## src/rtl/normalizer_pkg.sv

```systemverilog
// Shared definitions for the sequential normalizer.
//   state_t  : FSM encoding (IDLE, SHIFT, DONE)
//   LR_LEFT  : direction code, normalize toward bit W-1
//   LR_RIGHT : direction code, normalize toward bit 0
package normalizer_pkg;

    typedef enum logic [1:0] {
        IDLE  = 2'd0,
        SHIFT = 2'd1,
        DONE  = 2'd2
    } state_t;

    localparam logic LR_LEFT  = 1'b0;
    localparam logic LR_RIGHT = 1'b1;

endpackage

```

## src/rtl/seq_normalizer.sv

```systemverilog
// Sequential normalizer: shifts a captured word one bit per clock toward the
// selected end until the end bit is 1, then reports the normalized word and
// the number of shifts applied (the inverse of the barrel shifter).
// Ports:
//   clk      rising-edge clock
//   reset_n  asynchronous active-low reset
//   start    request, sampled only in IDLE
//   a        word to normalize, captured on the accepting edge
//   lr       0 = left (target bit W-1), 1 = right (target bit 0)
//   busy     high on every cycle following a shift edge
//   done     one-cycle result pulse
//   y        normalized word
//   amt      number of single-bit shifts applied
//   zero     captured word was all zeros
module seq_normalizer
    import normalizer_pkg::*;
#(
    parameter int N = 3
) (
    input  logic               clk,
    input  logic               reset_n,
    input  logic               start,
    input  logic [(2**N)-1:0]  a,
    input  logic               lr,
    output logic               busy,
    output logic               done,
    output logic [(2**N)-1:0]  y,
    output logic [N-1:0]       amt,
    output logic               zero
);

    localparam int W = 2**N;

    state_t         state_r;
    state_t         next_s;
    logic [W-1:0]   sreg_r;
    logic [N-1:0]   cnt_r;
    logic           lr_r;
    logic           target_bit_s;
    logic           a_zero_s;
    logic           busy_d_s;
    logic           done_d_s;
    logic           busy_r;
    logic           done_r;
    logic [W-1:0]   y_r;
    logic [N-1:0]   amt_r;
    logic           zero_r;

    assign a_zero_s     = (a == {W{1'b0}});
    assign target_bit_s = (lr_r == LR_LEFT) ? sreg_r[W-1] : sreg_r[0];

    // State register
    always_ff @(posedge clk or negedge reset_n) begin
        if (!reset_n) begin
            state_r <= IDLE;
        end else begin
            state_r <= next_s;
        end
    end

    // Next-state decode
    always_comb begin
        next_s = state_r;
        case (state_r)
            IDLE: begin
                if (start) begin
                    next_s = a_zero_s ? DONE : SHIFT;
                end else begin
                    next_s = IDLE;
                end
            end
            SHIFT: begin
                if (target_bit_s) begin
                    next_s = DONE;
                end else begin
                    next_s = SHIFT;
                end
            end
            DONE:    next_s = IDLE;
            default: next_s = IDLE;
        endcase
    end

    // Output decode: busy follows each edge that performs a shift, so it is
    // high for exactly amt cycles and never overlaps done.
    always_comb begin
        busy_d_s = 1'b0;
        done_d_s = 1'b0;
        if (state_r == SHIFT) begin
            busy_d_s = ~target_bit_s;
        end else begin
            busy_d_s = 1'b0;
        end
        if (next_s == DONE) begin
            done_d_s = 1'b1;
        end else begin
            done_d_s = 1'b0;
        end
    end

    // Handshake output registers
    always_ff @(posedge clk or negedge reset_n) begin
        if (!reset_n) begin
            busy_r <= 1'b0;
            done_r <= 1'b0;
        end else begin
            busy_r <= busy_d_s;
            done_r <= done_d_s;
        end
    end

    // Shift register, shift counter and result registers
    always_ff @(posedge clk or negedge reset_n) begin
        if (!reset_n) begin
            sreg_r <= {W{1'b0}};
            cnt_r  <= {N{1'b0}};
            lr_r   <= 1'b0;
            y_r    <= {W{1'b0}};
            amt_r  <= {N{1'b0}};
            zero_r <= 1'b0;
        end else begin
            case (state_r)
                IDLE: begin
                    if (start && !a_zero_s) begin
                        sreg_r <= a;
                        lr_r   <= lr;
                        cnt_r  <= {N{1'b0}};
                    end else if (start) begin
                        // All-zero word: nothing to shift, report immediately.
                        y_r    <= {W{1'b0}};
                        amt_r  <= {N{1'b0}};
                        zero_r <= 1'b1;
                    end
                end
                SHIFT: begin
                    if (target_bit_s) begin
                        y_r    <= sreg_r;
                        amt_r  <= cnt_r;
                        zero_r <= 1'b0;
                    end else begin
                        // A nonzero word hits its target within W-1 shifts,
                        // so the counter cannot wrap here.
                        sreg_r <= (lr_r == LR_LEFT) ? {sreg_r[W-2:0], 1'b0}
                                                    : {1'b0, sreg_r[W-1:1]};
                        cnt_r  <= cnt_r + N'(1);
                    end
                end
                DONE: begin
                    sreg_r <= sreg_r;
                end
                default: begin
                    sreg_r <= sreg_r;
                end
            endcase
        end
    end

    assign busy = busy_r;
    assign done = done_r;
    assign y    = y_r;
    assign amt  = amt_r;
    assign zero = zero_r;

endmodule

```

## config.mk

```make
export PLATFORM = ihp-sg13g2
export DESIGN_NAME = seq_normalizer
export DESIGN_NICKNAME = d
export VERILOG_FILES = /design/src/rtl/normalizer_pkg.sv /design/src/rtl/seq_normalizer.sv
export SDC_FILE = /design/constraint.sdc
export NUM_CORES = 1
export LEC_CHECK = 0
export BUFFER_PORTS_ARGS = -buffer_cell sg13g2_buf_2
export CAP_MARGIN = 40
export CORE_MARGIN = 30
export CORE_UTILIZATION = 49
export DETAILED_ROUTE_END_ITERATION = 12
export GPL_TIMING_DRIVEN = 0
export PLACE_DENSITY = 0.82
export SYNTH_ARGS = -nofsm -noshare
export SYNTH_HDL_FRONTEND = slang
export SYNTH_SLANG_ARGS = --single-unit
```

## constraint.sdc

```tcl
create_clock -name clk -period 1 [get_ports clk]
set_input_delay 0 -clock clk [delete_from_list [all_inputs] [get_ports clk]]
set_output_delay 0 -clock clk [all_outputs]
set_load 0.03 [all_outputs]
```

[After elaboration in Yosys (flattened, before gate mapping)]
Index checks and enable logic that the tools add are counted.
Widths: inputs -> output; s select.
Word-level totals
  register bits: 28
  input bits: 12
  output and inout bits: 14
  word-level logic and storage cells: 52
Cells by class
  $add $sub $neg: 1
  equal/unequal tests: 7
  muxes and demuxes: 26
  bitwise gates (word level): 1
  reductions and logical operators: 8
Operators by type and width (count)
  $mux 8: 6
  $pmux 8 s2: 2
  $mux 3: 5
  $pmux 3 s2: 2
  $ne 2x2->1 const B: 5
  $logic_not 8->1: 1
  $mux 1: 6
  $mux 2: 3
  $pmux 2 s2: 1
  $reduce_and 4->1: 1
  $add 3x1->3 const B: 1
  $reduce_and 3->1: 1
  $eq 2x1->1 const B: 1
  $eq 2x2->1 const B: 1
  $logic_not 2->1: 1
  $pmux 1 s2: 1
  $reduce_and 2->1: 1
  $reduce_bool 2->1: 1
  $logic_and 1x1->1: 1
  $logic_not 1->1: 1
  $not 1->1: 1

[Depth between registers and ports, before layout]
Gate-level depths: netlist of run 1.
  depth after elaboration: 6
  mapped depth: 6
  depth with buffers taken out: 4

[Worst setup path after synthesis of run 1]
Ideal clock, no wire load.
  path kind: register to register
  start point: register done (netlist name)
  end point: register sreg_r[6]
  library setup time: 0.122 ns
  arrival time: 0.962 ns
  required time: 0.878 ns
  setup slack: -0.084 ns
  cell stages (with the launch flop): 7
  path buffers: 2
  clock period less this slack: 1.084 ns
  cells stage by stage: dfrbpq_1 nand2b_1 buf_1 nor2_1 a21oi_2 buf_4 mux2_1
RTL lines
  end signal: assignment: line seq_normalizer.sv:115  | sreg_r <= {W{1'b0}};
  end signal: assignment: line seq_normalizer.sv:143  | sreg_r <= (lr_r == LR_LEFT) ? {sreg_r[W-2:0], 1'b0}
  end signal: assignment: line seq_normalizer.sv:149  | sreg_r <= sreg_r;
  end: declaration: line seq_normalizer.sv:36  | logic [W-1:0] sreg_r;

[Worst setup path in the final report of run 1]
  start point: register lr_r
  end point: register y_r[7] (netlist: y[7])
On the way
  longest elaborated chain between the ends: 3
Ends and longest elaborated chain
  start: declaration: line seq_normalizer.sv:38  | logic lr_r;
  start signal: assignment: line seq_normalizer.sv:126  | lr_r <= lr;
  $mux 1: line seq_normalizer.sv:50  | assign target_bit_s = (lr_r == LR_LEFT) ? sreg_r[W-1] : sreg_r[0];
  $ne 2x2->1 (no source line)
  $reduce_and 4->1 (no source line)
  end signal: assignment: line seq_normalizer.sv:118  | y_r <= {W{1'b0}};
  end signal: assignment: line seq_normalizer.sv:130  | y_r <= {W{1'b0}};
  end signal: assignment: line seq_normalizer.sv:137  | y_r <= sreg_r;
  end: declaration: line seq_normalizer.sv:45  | logic [W-1:0] y_r;
No other way between the ends.
A chain may end at the register's enable or synchronous reset.

==> results of run 1 <==
## cells in the final DEF (no fill, tap or decap)
master,instances
nand3_1,1
xor2_1,1
dfrbpq_2,5
dfrbpq_1,22
buf_2,29
and2_1,12
nor2_1,2
nor2b_1,6
nand2_1,10
nand2b_1,2
a21oi_2,1
mux2_2,2
dlygate4sd3_1,1
buf_16,1
nor2_2,2
a21oi_1,6
nor4_2,2
inv_1,3
mux2_1,22
xnor2_1,1
buf_1,19
nand2_2,3
nor2b_2,1
o21ai_1,10
buf_4,6
buf_8,4
## critical path: stages, from the launching register on
cell and delay [ns]:
dfrbpq_2 0.20, mux2_1 0.17, nand2_2 0.06, o21ai_1 0.05
buf_2 0.12, buf_8 0.08, buf_16 0.07, mux2_1 0.15
## sequential cells by signal (all words and copies together), names as in the netlist
signal	flops
sreg_r	8
cnt_r	3
done	1
amt	3
lr_r	1
y	8
zero	1
state_r	1
busy	1
## layout make-up
type                       instances  area (um^2)
buffer                             5         68.9
clock inverter                     1         5.44
timing repair buffer              48          488
fill                             248         1730
clock buffer                       7         87.1
sequential                        27         1330
inverter                           2         10.9
multi-input combinational         84         1020
## where the power goes
group | total, mW | internal [mW] | switching, mW
clock | 0.452 | 0.211 | 0.242
sequential | 2.36 | 2.14 | 0.224
combinational | 2.28 | 1.25 | 1.03
total | 5.09 | 3.60 | 1.49
## worst max-delay path by stage
stage | from | to | slack [ns] | cells past startpoint
floorplan | done | sreg_r[6] | 0.0008 | 6
global placement | state_r[0] | y[6] | -0.08 | 5
detailed placement | state_r[0] | y[6] | -0.39 | 6
CTS | lr_r | y[7] | -0.004 | 7
global route | lr_r | y[6] | -0.06 | 7
finish | lr_r | y[7] | -0.01 | 7
## what timing repair did
action,4_1_cts,5_1_grt
hold buffers,0,1
endpoints found under the setup margin,24,17
endpoints found under the hold margin,0,1
gates cloned,0,0
pin swaps,3,1
resized for setup,14,7
setup buffers,12,2
## metal layers
layer	routed length, um	vias up
Metal2	2920	485
Metal3	2040	40
Metal1	-	534
Metal4	236	0
Metal5	0	-
## metrics by stage
step	cell area (um^2)	total power [mW]	setup TNS [ns]	hold slack, ns
2_1_floorplan	2420	3.74	0	0.0970
3_3_place_gp	2650	4.14	-0.783	0.194
3_5_place_dp	2720	4.29	-5.47	0.206
4_1_cts	2960	4.98	-0.0108	0.00205
5_1_grt	3010	5.33	-0.529	0.0624
6_report	3010	5.09	-0.0602	0.0687
## cells by family after synthesis
group | count (synthesis) | share of synthesized area, %
AOI/OAI and AO/OA | 17 | 6.62
xor gates and xnor gates | 2 | 1.20
buffers and inverters | 9 | 3.83
DFF | 27 | 54.8
muxes | 24 | 18.2
and+or+nand+nor | 41 | 15.3
==> metrics.md, run 1 <==
| Metric | Value |
|---|---|
| Status | finished, violations left |
| Failing checks | negative setup slack |
| Crit path required time | 1.08 ns |
| Setup violators final | 9 |
| Count leader, synth | dfrbpq_1 |
| IO Port Bufs | 25 |
| Worst slew pin tran | approximately 0.23 ns |
| Clk Latency, worst-skew pair | 0.20 ns |
| Sink Count | 27 |
| Routed len/inst | roughly 30 um |
| Register bit total from synthesis | 27 |
| Slew headroom | about nine tenths |
| CP max FO | 8 |
| Initial Utilization | between 50% and 60% |
| Share of the synthesized area in the top cell type | between 50% and 60% |
| Root Buffer | buf_4 |
| Synthesized area per cell | between 20 and 25 um^2 |
| Synth area leaders | dfrbpq_1 55%, mux2_1 17%, and2_1 4.5% |
| Syn Nets | around 130 |
| Kind of end point of the critical path | register |
| Die height | between 100 and 150 um |
| Hold_sp | a[5] |
| Share of cells above drive strength 1 | between 30% and 40% |
| Inst Count DP | ~150 |
| GR Util Metal2 | between 10% and 20% |
| Hold Path End | zero |
| Top cells by count, synth | 27 x dfrbpq_1, 22 x mux2_1, 12 x and2_1, 12 x nand2_1, 10 x o21ai_1 |
| Synth cell types | 20 |
| DR vias/cell | between 6 and 7 |
| Nets | about 190 |
| Final std cells w/o fill | approximately 170 |
| Sequential area share after synthesis | between 50 and 60% |
| Initial antenna violation count | 0 |
| Total CTS buffers | 5 |
| First-pass GRT wire length | between 7000 and 8000 um |
| CP startpoint kind | register |
| HPWL after detailed placement | between 3000 and 4000 um |
| Data arrival time of the worst path | about 1.1 ns |
| Capturing point of the worst reg2reg path | y[7] |
| Via count | about 1100 |
| Tap Count | 0 |
| CTS tree | done |
| H-tree Lvls | 2 |
| PnR worst setup slack | -0.0126 ns |
| Hold path depth | 4 |
| Starting DRT DRC Count | 86 |
| Final Hold Viols | 0 |
| Max-cap violations | 0 |
| Netlist Area Pre-Place | approximately 0.0024 mm^2 |
| I/O pin cnt | 26 |
| Final Max Tran Viols | 0 |
| Peak VDD IR | roughly 16 mV |
| Detail Route Antenna Nets | 0 |
| FP Rows | 18 |
| Metal3 usage | about 5.8% |
| TritonRoute pass-1 iters | 4 |
| Syn. warnings | 1 |
| Fmax achieved | just under 1000 MHz |
| CP Class | register to register |
| Grt peak-use layer | Metal2 |
| Setup Skew | about 0.0067 ns |
| Largest net degree at the start of global routing | 9 |
| Die W | around 130 um |
| Pins over their fanout limit | 0 |
| Min cycle time layout | around 1.0 ns |
| Diode count | 0 |
| Clock-pin slew on the worst setup and hold paths | roughly 0.05 ns |
| Number of global-route vias before repair | between 1000 and 1500 |
| Clock buffer depth | 2 |
| Critical R2R Launch | lr_r |
| Core Region | about 0.0047 mm^2 |
| Tcrit/Tclk final | 101% |
| Util after Layout | 63.5% |
| Syn-to-layout area delta | 24.7% |
| Register-to-Register Path Depth | 7 |
| RSZ-0062 raised after global routing | yes |
| DP Worst Slack | -0.388 ns |
| Routability congestion estimate from global placement | 0.521 |
| Top_reg_cell synth | dfrbpq_1 |
| Grt Metal4 use | 0% |
| Remaining DRCs | 0 |
| Die ar. | between 0.015 and 0.02 mm^2 |
| FF-to-FF setup slack | -0.01 ns |
| Lkg Pwr | ~130 nW |
| Routed WL | between 5000 and 6000 um |
| GRT overflow | 0 |
| Synth Instances | 120 |
| GRT Util Overall | approximately 4.1% |
| Power Density | between 1500 and 2000 mW/mm^2 |
| Worst hold path type | input pin to register |
| Synth area leader | dfrbpq_1 |
Power figures use the tool's default switching activity.
==> run 2: changes to the inputs <==
- CORE_UTILIZATION: 49 -> 25
- PLACE_DENSITY: 0.82 -> 0.5
==> metrics.md, run 2 (same netlist as run 1, synthesis figures left out) <==
| Metric | Value |
|---|---|
| Most frequent CP cell | mux2_1 (unchanged) |
| Failing checks | negative setup slack (unchanged) |
| Die W | 158 um (was 130 um) |
| Total CTS buffers | 5 (unchanged) |
| Final Max Tran Viols | 0 (unchanged) |
| Layout fillers | 613 (was 248) |
| TritonRoute pass-1 iters | 4 (unchanged) |
| Worst slew pin tran | 0.230 ns (about the same) |
| Clk Latency, worst-skew pair | 0.20 ns (about the same) |
| Starting DRT DRC Count | 43 (was 86) |
| GR Util Metal2 | 5.89% (was 11.3%) |
| H-tree Lvls | 2 (unchanged) |
| Nets | 183 (was 185) |
| Detail Route Antenna Nets | 0 (unchanged) |
| Max-cap violations | 0 (unchanged) |
| Kind of end point of the critical path | register (unchanged) |
| Fmax achieved | 992 MHz (was 988 MHz) |
| Slew headroom | 90.8% (about the same) |
| Setup violators final | 7 (was 9) |
| Initial Utilization | 26.1% (was 51.0%) |
| Most frequent cells in the layout | 29 x buf_2, 22 x mux2_1, 22 x dfrbpq_1, 18 x buf_1, 12 x and2_1 (was 29 x buf_2, 22 x mux2_1, 22 x dfrbpq_1, 19 x buf_1, 12 x and2_1) |
| Largest net degree at the start of global routing | 9 (unchanged) |
| Sink Count | 27 (unchanged) |
| Lkg Pwr | 409 nW (was 127 nW) |
| Core Region | 0.00925 mm^2 (was 0.00474 mm^2) |
| PnR worst setup slack | -0.00838 ns (was -0.0126 ns) |
| Diode count | 0 (unchanged) |
| Worst hold path type | input pin to register (unchanged) |
| Pins over their fanout limit | 0 (unchanged) |
| Clock-pin slew on the worst setup and hold paths | 0.05 ns (about the same) |
| IO Port Bufs | 25 (unchanged) |
| CP Class | register to register (unchanged) |
| CP max FO | 8 (unchanged) |
| Die height | 158 um (was 130 um) |
| Min cycle time layout | 1.01 ns (about the same) |
| Initial antenna violation count | 0 (unchanged) |
| Crit path cell chain | mux2_1 -> nand2_2 -> o21ai_1 -> buf_2 -> buf_8 -> buf_16 -> mux2_1 (unchanged) |
| Metal3 usage | 5.18% (was 5.77%) |
| Grt Metal4 use | 0% (unchanged) |
| Peak VDD IR | 9.79 mV (was 15.8 mV) |
| Final Hold Viols | 0 (unchanged) |
| Total power | 4.98 mW (was 5.09 mW) |
| Setup Skew | 0.00560 ns (was 0.00667 ns) |
| Power Density | 1670 mW/mm^2 (was 1690 mW/mm^2) |
| Status | finished, violations left (unchanged) |
| Die ar. | 0.0250 mm^2 (was 0.0169 mm^2) |
| Routability congestion estimate from global placement | 0.513 (was 0.521) |
| Syn-to-layout area delta | 23.6% (was 24.7%) |
| Remaining DRCs | 0 (unchanged) |
| RSZ-0062 raised after global routing | yes (unchanged) |
| Via count | 978 (was 1059) |
| Data arrival time of the worst path | 1.09 ns (about the same) |
| GRT Util Overall | 2.76% (was 4.10%) |
| Grt peak-use layer | Metal2 (unchanged) |
| CP max stage cell | dfrbpq_2 (unchanged) |
| Number of global-route vias before repair | 1052 (was 1058) |
| Share of cells above drive strength 1 | 31.4% (was 32.2%) |
| CP startpoint kind | register (unchanged) |
| CTS tree | done (unchanged) |
| HPWL after detailed placement | 3700 um (was 3780 um) |
| Routed WL | 4830 um (was 5200 um) |
| I/O pin cnt | 26 (unchanged) |
| FP Rows | 25 (was 18) |
| First-pass GRT wire length | 7160 um (was 7710 um) |
| Routed len/inst | 28.1 um (was 29.9 um) |
| Tap Count | 0 (unchanged) |
| Commonest non-fill, non-tap cell in the layout | buf_2 (unchanged) |
| GRT overflow | 0 (unchanged) |
| CP max stage delay | 0.20 ns (about the same) |
| DR vias/cell | 5.69 (was 6.09) |
| Tcrit/Tclk final | 101% (about the same) |
| Crit path required time | 1.09 ns (was 1.08 ns) |
| WHS | 0.0425 ns (was 0.0687 ns) |
| Clock buffer depth | 2 (unchanged) |
| Root Buffer | buf_4 (unchanged) |
[run 2: layout make-up]
| class | count | area (um^2) | share of cell area [%] |
|---|---|---|---|
| multi-input cells | 84 | 1010 | 33.9 |
| inverters | 2 | 10.9 | 0.365 |
| flip-flops and latches | 27 | 1330 | 44.6 |
| clock buffers | 7 | 87.1 | 2.92 |
| repair buffers | 46 | 466 | 15.6 |
| clock inverters | 1 | 5.44 | 0.182 |
| plain buffers | 5 | 68.9 | 2.31 |
[run 2: layer usage]
| layer | part of all wire, % | vias to the layer above | wire length [um] |
|---|---|---|---|
| Metal5 | 0.25 | - | 12 |
| Metal4 | 1.4 | 2 | 68 |
| Metal3 | 50 | 15 | 2410 |
| Metal2 | 48 | 431 | 2330 |
| Metal1 | - | 530 | - |
[run 2: through the flow]
stage / cells / util, % / TNS [ns] / cell area, um^2 / worst slack (ns)
3_3_place_gp: 145 / 28.6 / -1.13 / 2650 / -0.106
3_5_place_dp: 154 / 29.4 / -5.48 / 2720 / -0.400
5_1_grt: 172 / 32.2 / -0.522 / 2980 / -0.0633
6_report: 172 / 32.2 / -0.0255 / 2980 / -0.00838
4_1_cts: 169 / 31.9 / 0 / 2960 / 0.000530
2_1_floorplan: 120 / - / 0 / 2420 / 0.000807
[run 2: repair_timing]
item	CTS	global route
resized for setup	18	2
pin swaps	2	3
cloned	0	0
setup buffers	9	3
hold endpoints to repair	1	0
hold buffers	1	0
endpoints found under the setup margin	24	17
[run 2: power by group]
group | internal (mW) | total [mW] | switching, mW
clock | 0.211 | 0.449 | 0.238
sequential | 2.14 | 2.35 | 0.209
combinational | 1.22 | 2.18 | 0.958
[run 2: worst max-delay path, delay by kind of cell (launching register included)]
family	cells	cell delay (ns)
muxes	2	0.31
and+or+nand+nor	1	0.06
buffers and inverters	3	0.27
DFF	1	0.20
AOI/OAI and AO/OA	1	0.05
[run 2: worst paths after layout]
kind / from / depth (start not counted) / to / slack, ns
worst max-delay path: lr_r / 7 / y[4] / -0.008
max in group asynchronous: reset_n / 3 / y[2] / 0.49
worst min register to register: zero / 2 / zero / 0.30
worst max register to register: lr_r / 7 / y[4] / -0.008
worst min-delay path: a[5] / 4 / zero / 0.04
min in group asynchronous: reset_n / 2 / sreg_r[0] / 0.18
==> run 3: changes to the inputs <==
- CTS_BUF_LIST: default -> sg13g2_buf_4 sg13g2_buf_8 sg13g2_buf_16
- SETUP_SLACK_MARGIN: default -> 0.4
==> metrics.md, run 3 (same netlist as run 1, synthesis figures left out) <==
| Metric | Value |
|---|---|
| Status | finished, violations left (unchanged) |
| Failing checks | negative hold slack, negative setup slack (was negative setup slack) |
| H-tree Lvls | 2 (unchanged) |
| Pins over their fanout limit | 0 (unchanged) |
| Number of global-route vias before repair | 1045 (was 1052) |
| CP max stage cell | dfrbpq_2 (unchanged) |
| CP max stage delay | 0.20 ns (about the same) |
| PnR worst setup slack | -0.0482 ns (was -0.00838 ns) |
| Detail Route Antenna Nets | 0 (unchanged) |
| Data arrival time of the worst path | 1.13 ns (was 1.09 ns) |
| IO Port Bufs | 25 (unchanged) |
| CP startpoint kind | register (unchanged) |
| Die ar. | 0.0250 mm^2 (unchanged) |
| CTS tree | done (unchanged) |
| DR vias/cell | 5.47 (was 5.69) |
| Crit path required time | 1.08 ns (was 1.09 ns) |
| GRT overflow | 0 (unchanged) |
| CP max FO | 8 (unchanged) |
| Clock-pin slew on the worst setup and hold paths | 0.05 ns (about the same) |
| Max-cap violations | 0 (unchanged) |
| DP Area | 0.00274 mm^2 (was 0.00272 mm^2) |
| Slew headroom | 90.6% (was 90.8%) |
| Root Buffer | buf_4 (unchanged) |
| Min cycle time layout | 1.05 ns (was 1.01 ns) |
| Starting DRT DRC Count | 31 (was 43) |
| # hold bufs at CTS | 1 (unchanged) |
| Die W | 158 um (unchanged) |
| Routability congestion estimate from global placement | 0.501 (was 0.513) |
| Critical R2R Launch | lr_r (unchanged) |
| Clk Latency, worst-skew pair | 0.20 ns (about the same) |
| Layout fillers | 605 (was 613) |
| GRT Util Overall | 2.69% (was 2.76%) |
| Commonest non-fill, non-tap cell in the layout | buf_2 (unchanged) |
| Remaining DRCs | 0 (unchanged) |
| Register-to-Register Path Depth | 7 (unchanged) |
| Power Density | 1710 mW/mm^2 (was 1670 mW/mm^2) |
| TNS Setup | -0.385 ns (was -0.0255 ns) |
| Initial Utilization | 26.1% (unchanged) |
| WHS | -0.0140 ns (was 0.0425 ns) |
| Most frequent cells in the layout | 30 x buf_2, 25 x dfrbpq_1, 22 x mux2_1, 16 x buf_1, 12 x and2_1 (was 29 x buf_2, 22 x mux2_1, 22 x dfrbpq_1, 18 x buf_1, 12 x and2_1) |
| Via count | 984 (was 978) |
| Initial antenna violation count | 0 (unchanged) |
| Kind of end point of the critical path | register (unchanged) |
| Total CTS buffers | 5 (unchanged) |
| Worst slew pin tran | 0.237 ns (was 0.230 ns) |
| HPWL after detailed placement | 3680 um (was 3700 um) |
| Final Hold Viols | 1 (was 0) |
| First-pass GRT wire length | 7170 um (was 7160 um) |
| Diode count | 0 (unchanged) |
| Fmax achieved | 954 MHz (was 992 MHz) |
| Die height | 158 um (unchanged) |
| Sink Count | 27 (unchanged) |
| FF-to-FF setup slack | -0.05 ns (was -0.008 ns) |
| Core Region | 0.00925 mm^2 (unchanged) |
| FP Rows | 25 (unchanged) |
| Hold path depth | 3 (was 4) |
| Clock buffer depth | 2 (unchanged) |
| Hold Path End | zero (unchanged) |
| Syn-to-layout area delta | 31.7% (was 23.6%) |
| Critical path origin | lr_r (unchanged) |
| Worst hold path type | input pin to register (unchanged) |
| CP Class | register to register (unchanged) |
| Setup violators final | 10 (was 7) |
| I/O pin cnt | 26 (unchanged) |
| Capturing point of the worst reg2reg path | y[3] (was y[4]) |
| Register Area | 0.00133 mm^2 (about the same) |
| Tap Count | 0 (unchanged) |
| Final Max Tran Viols | 0 (unchanged) |
| Multi-input gate area | 0.00102 mm^2 (was 0.00101 mm^2) |
| Crit path cell chain | buf_8 -> mux2_1 -> nand2_2 -> o21ai_1 -> buf_8 -> buf_16 -> mux2_1 (was mux2_1 -> nand2_2 -> o21ai_1 -> buf_2 -> buf_8 -> buf_16 -> mux2_1) |
| Routed len/inst | 27.1 um (was 28.1 um) |
| Peak VDD IR | 10.1 mV (was 9.79 mV) |
| Lkg Pwr | 400 nW (was 409 nW) |
| TritonRoute pass-1 iters | 4 (unchanged) |
| Share of cells above drive strength 1 | 34.4% (was 31.4%) |
| Routed WL | 4880 um (was 4830 um) |
| Largest net degree at the start of global routing | 9 (unchanged) |
| Setup Skew | 0.00711 ns (was 0.00560 ns) |
| Hold_sp | start (was a[5]) |
| Final Cell Area | 0.00318 mm^2 (was 0.00298 mm^2) |
| Nets | 191 (was 183) |
| RSZ-0062 raised after global routing | yes (unchanged) |
| Tcrit/Tclk final | 105% (was 101%) |
| DP Worst Slack | -0.393 ns (was -0.400 ns) |
-- run 3: worst max-delay path, delay by kind of cell (launching register included) --
family	cells	cell delay (ns)
flip-flops	1	0.20
AO/OA/AOI/OAI	1	0.09
multiplexers	2	0.31
AND/OR/NAND/NOR	1	0.06
buffers and inverters	3	0.28
-- run 3: metrics by stage --
stage	utilization [%]	cells	power (mW)
after floorplan	-	120	3.77
after global placement	28.8	145	4.22
after detailed placement	29.6	155	4.31
after CTS	33.6	179	5.30
after global routing	34.3	180	5.71
final	34.3	180	5.45
-- run 3: layout make-up --
class,count,share of cell area [%]
Buffer,7,3.48
Clock buffer,5,2.28
Clock inverter,3,0.514
Inverter,2,0.514
Multi-Input combinational cell,84,32.1
Sequential cell,27,41.7
Timing Repair Buffer,52,19.4
-- run 3: report_power, final --
group	switching, mW	internal [mW]	total, mW
sequential	0.206	2.13	2.33
combinational	1.06	1.61	2.67
clock	0.249	0.195	0.444
total	1.51	3.93	5.45
-- run 3: how the worst max path moves through the flow --
stage	slack [ns]	to
4_1_cts	-0.06	y[3]
3_5_place_dp	-0.39	y[6]
5_1_grt	-0.10	y[4]
6_report	-0.05	y[3]
2_1_floorplan	0.04	sreg_r[6]
3_3_place_gp	-0.13	y[6]
-- run 3: what timing repair did --
action	in CTS	in global routing
setup buffers	15	1
setup endpoints to repair	27	27
hold endpoints to repair	2	1
resized for setup	28	6
pin swaps	2	0
-- run 3: layer usage --
metal	vias to the layer above	GRT usage, %	wire, um
Metal5	-	0	0
Metal2	418	6.41	2580
Metal4	0	0	61
Metal3	17	4.56	2240
Metal1	549	-	-
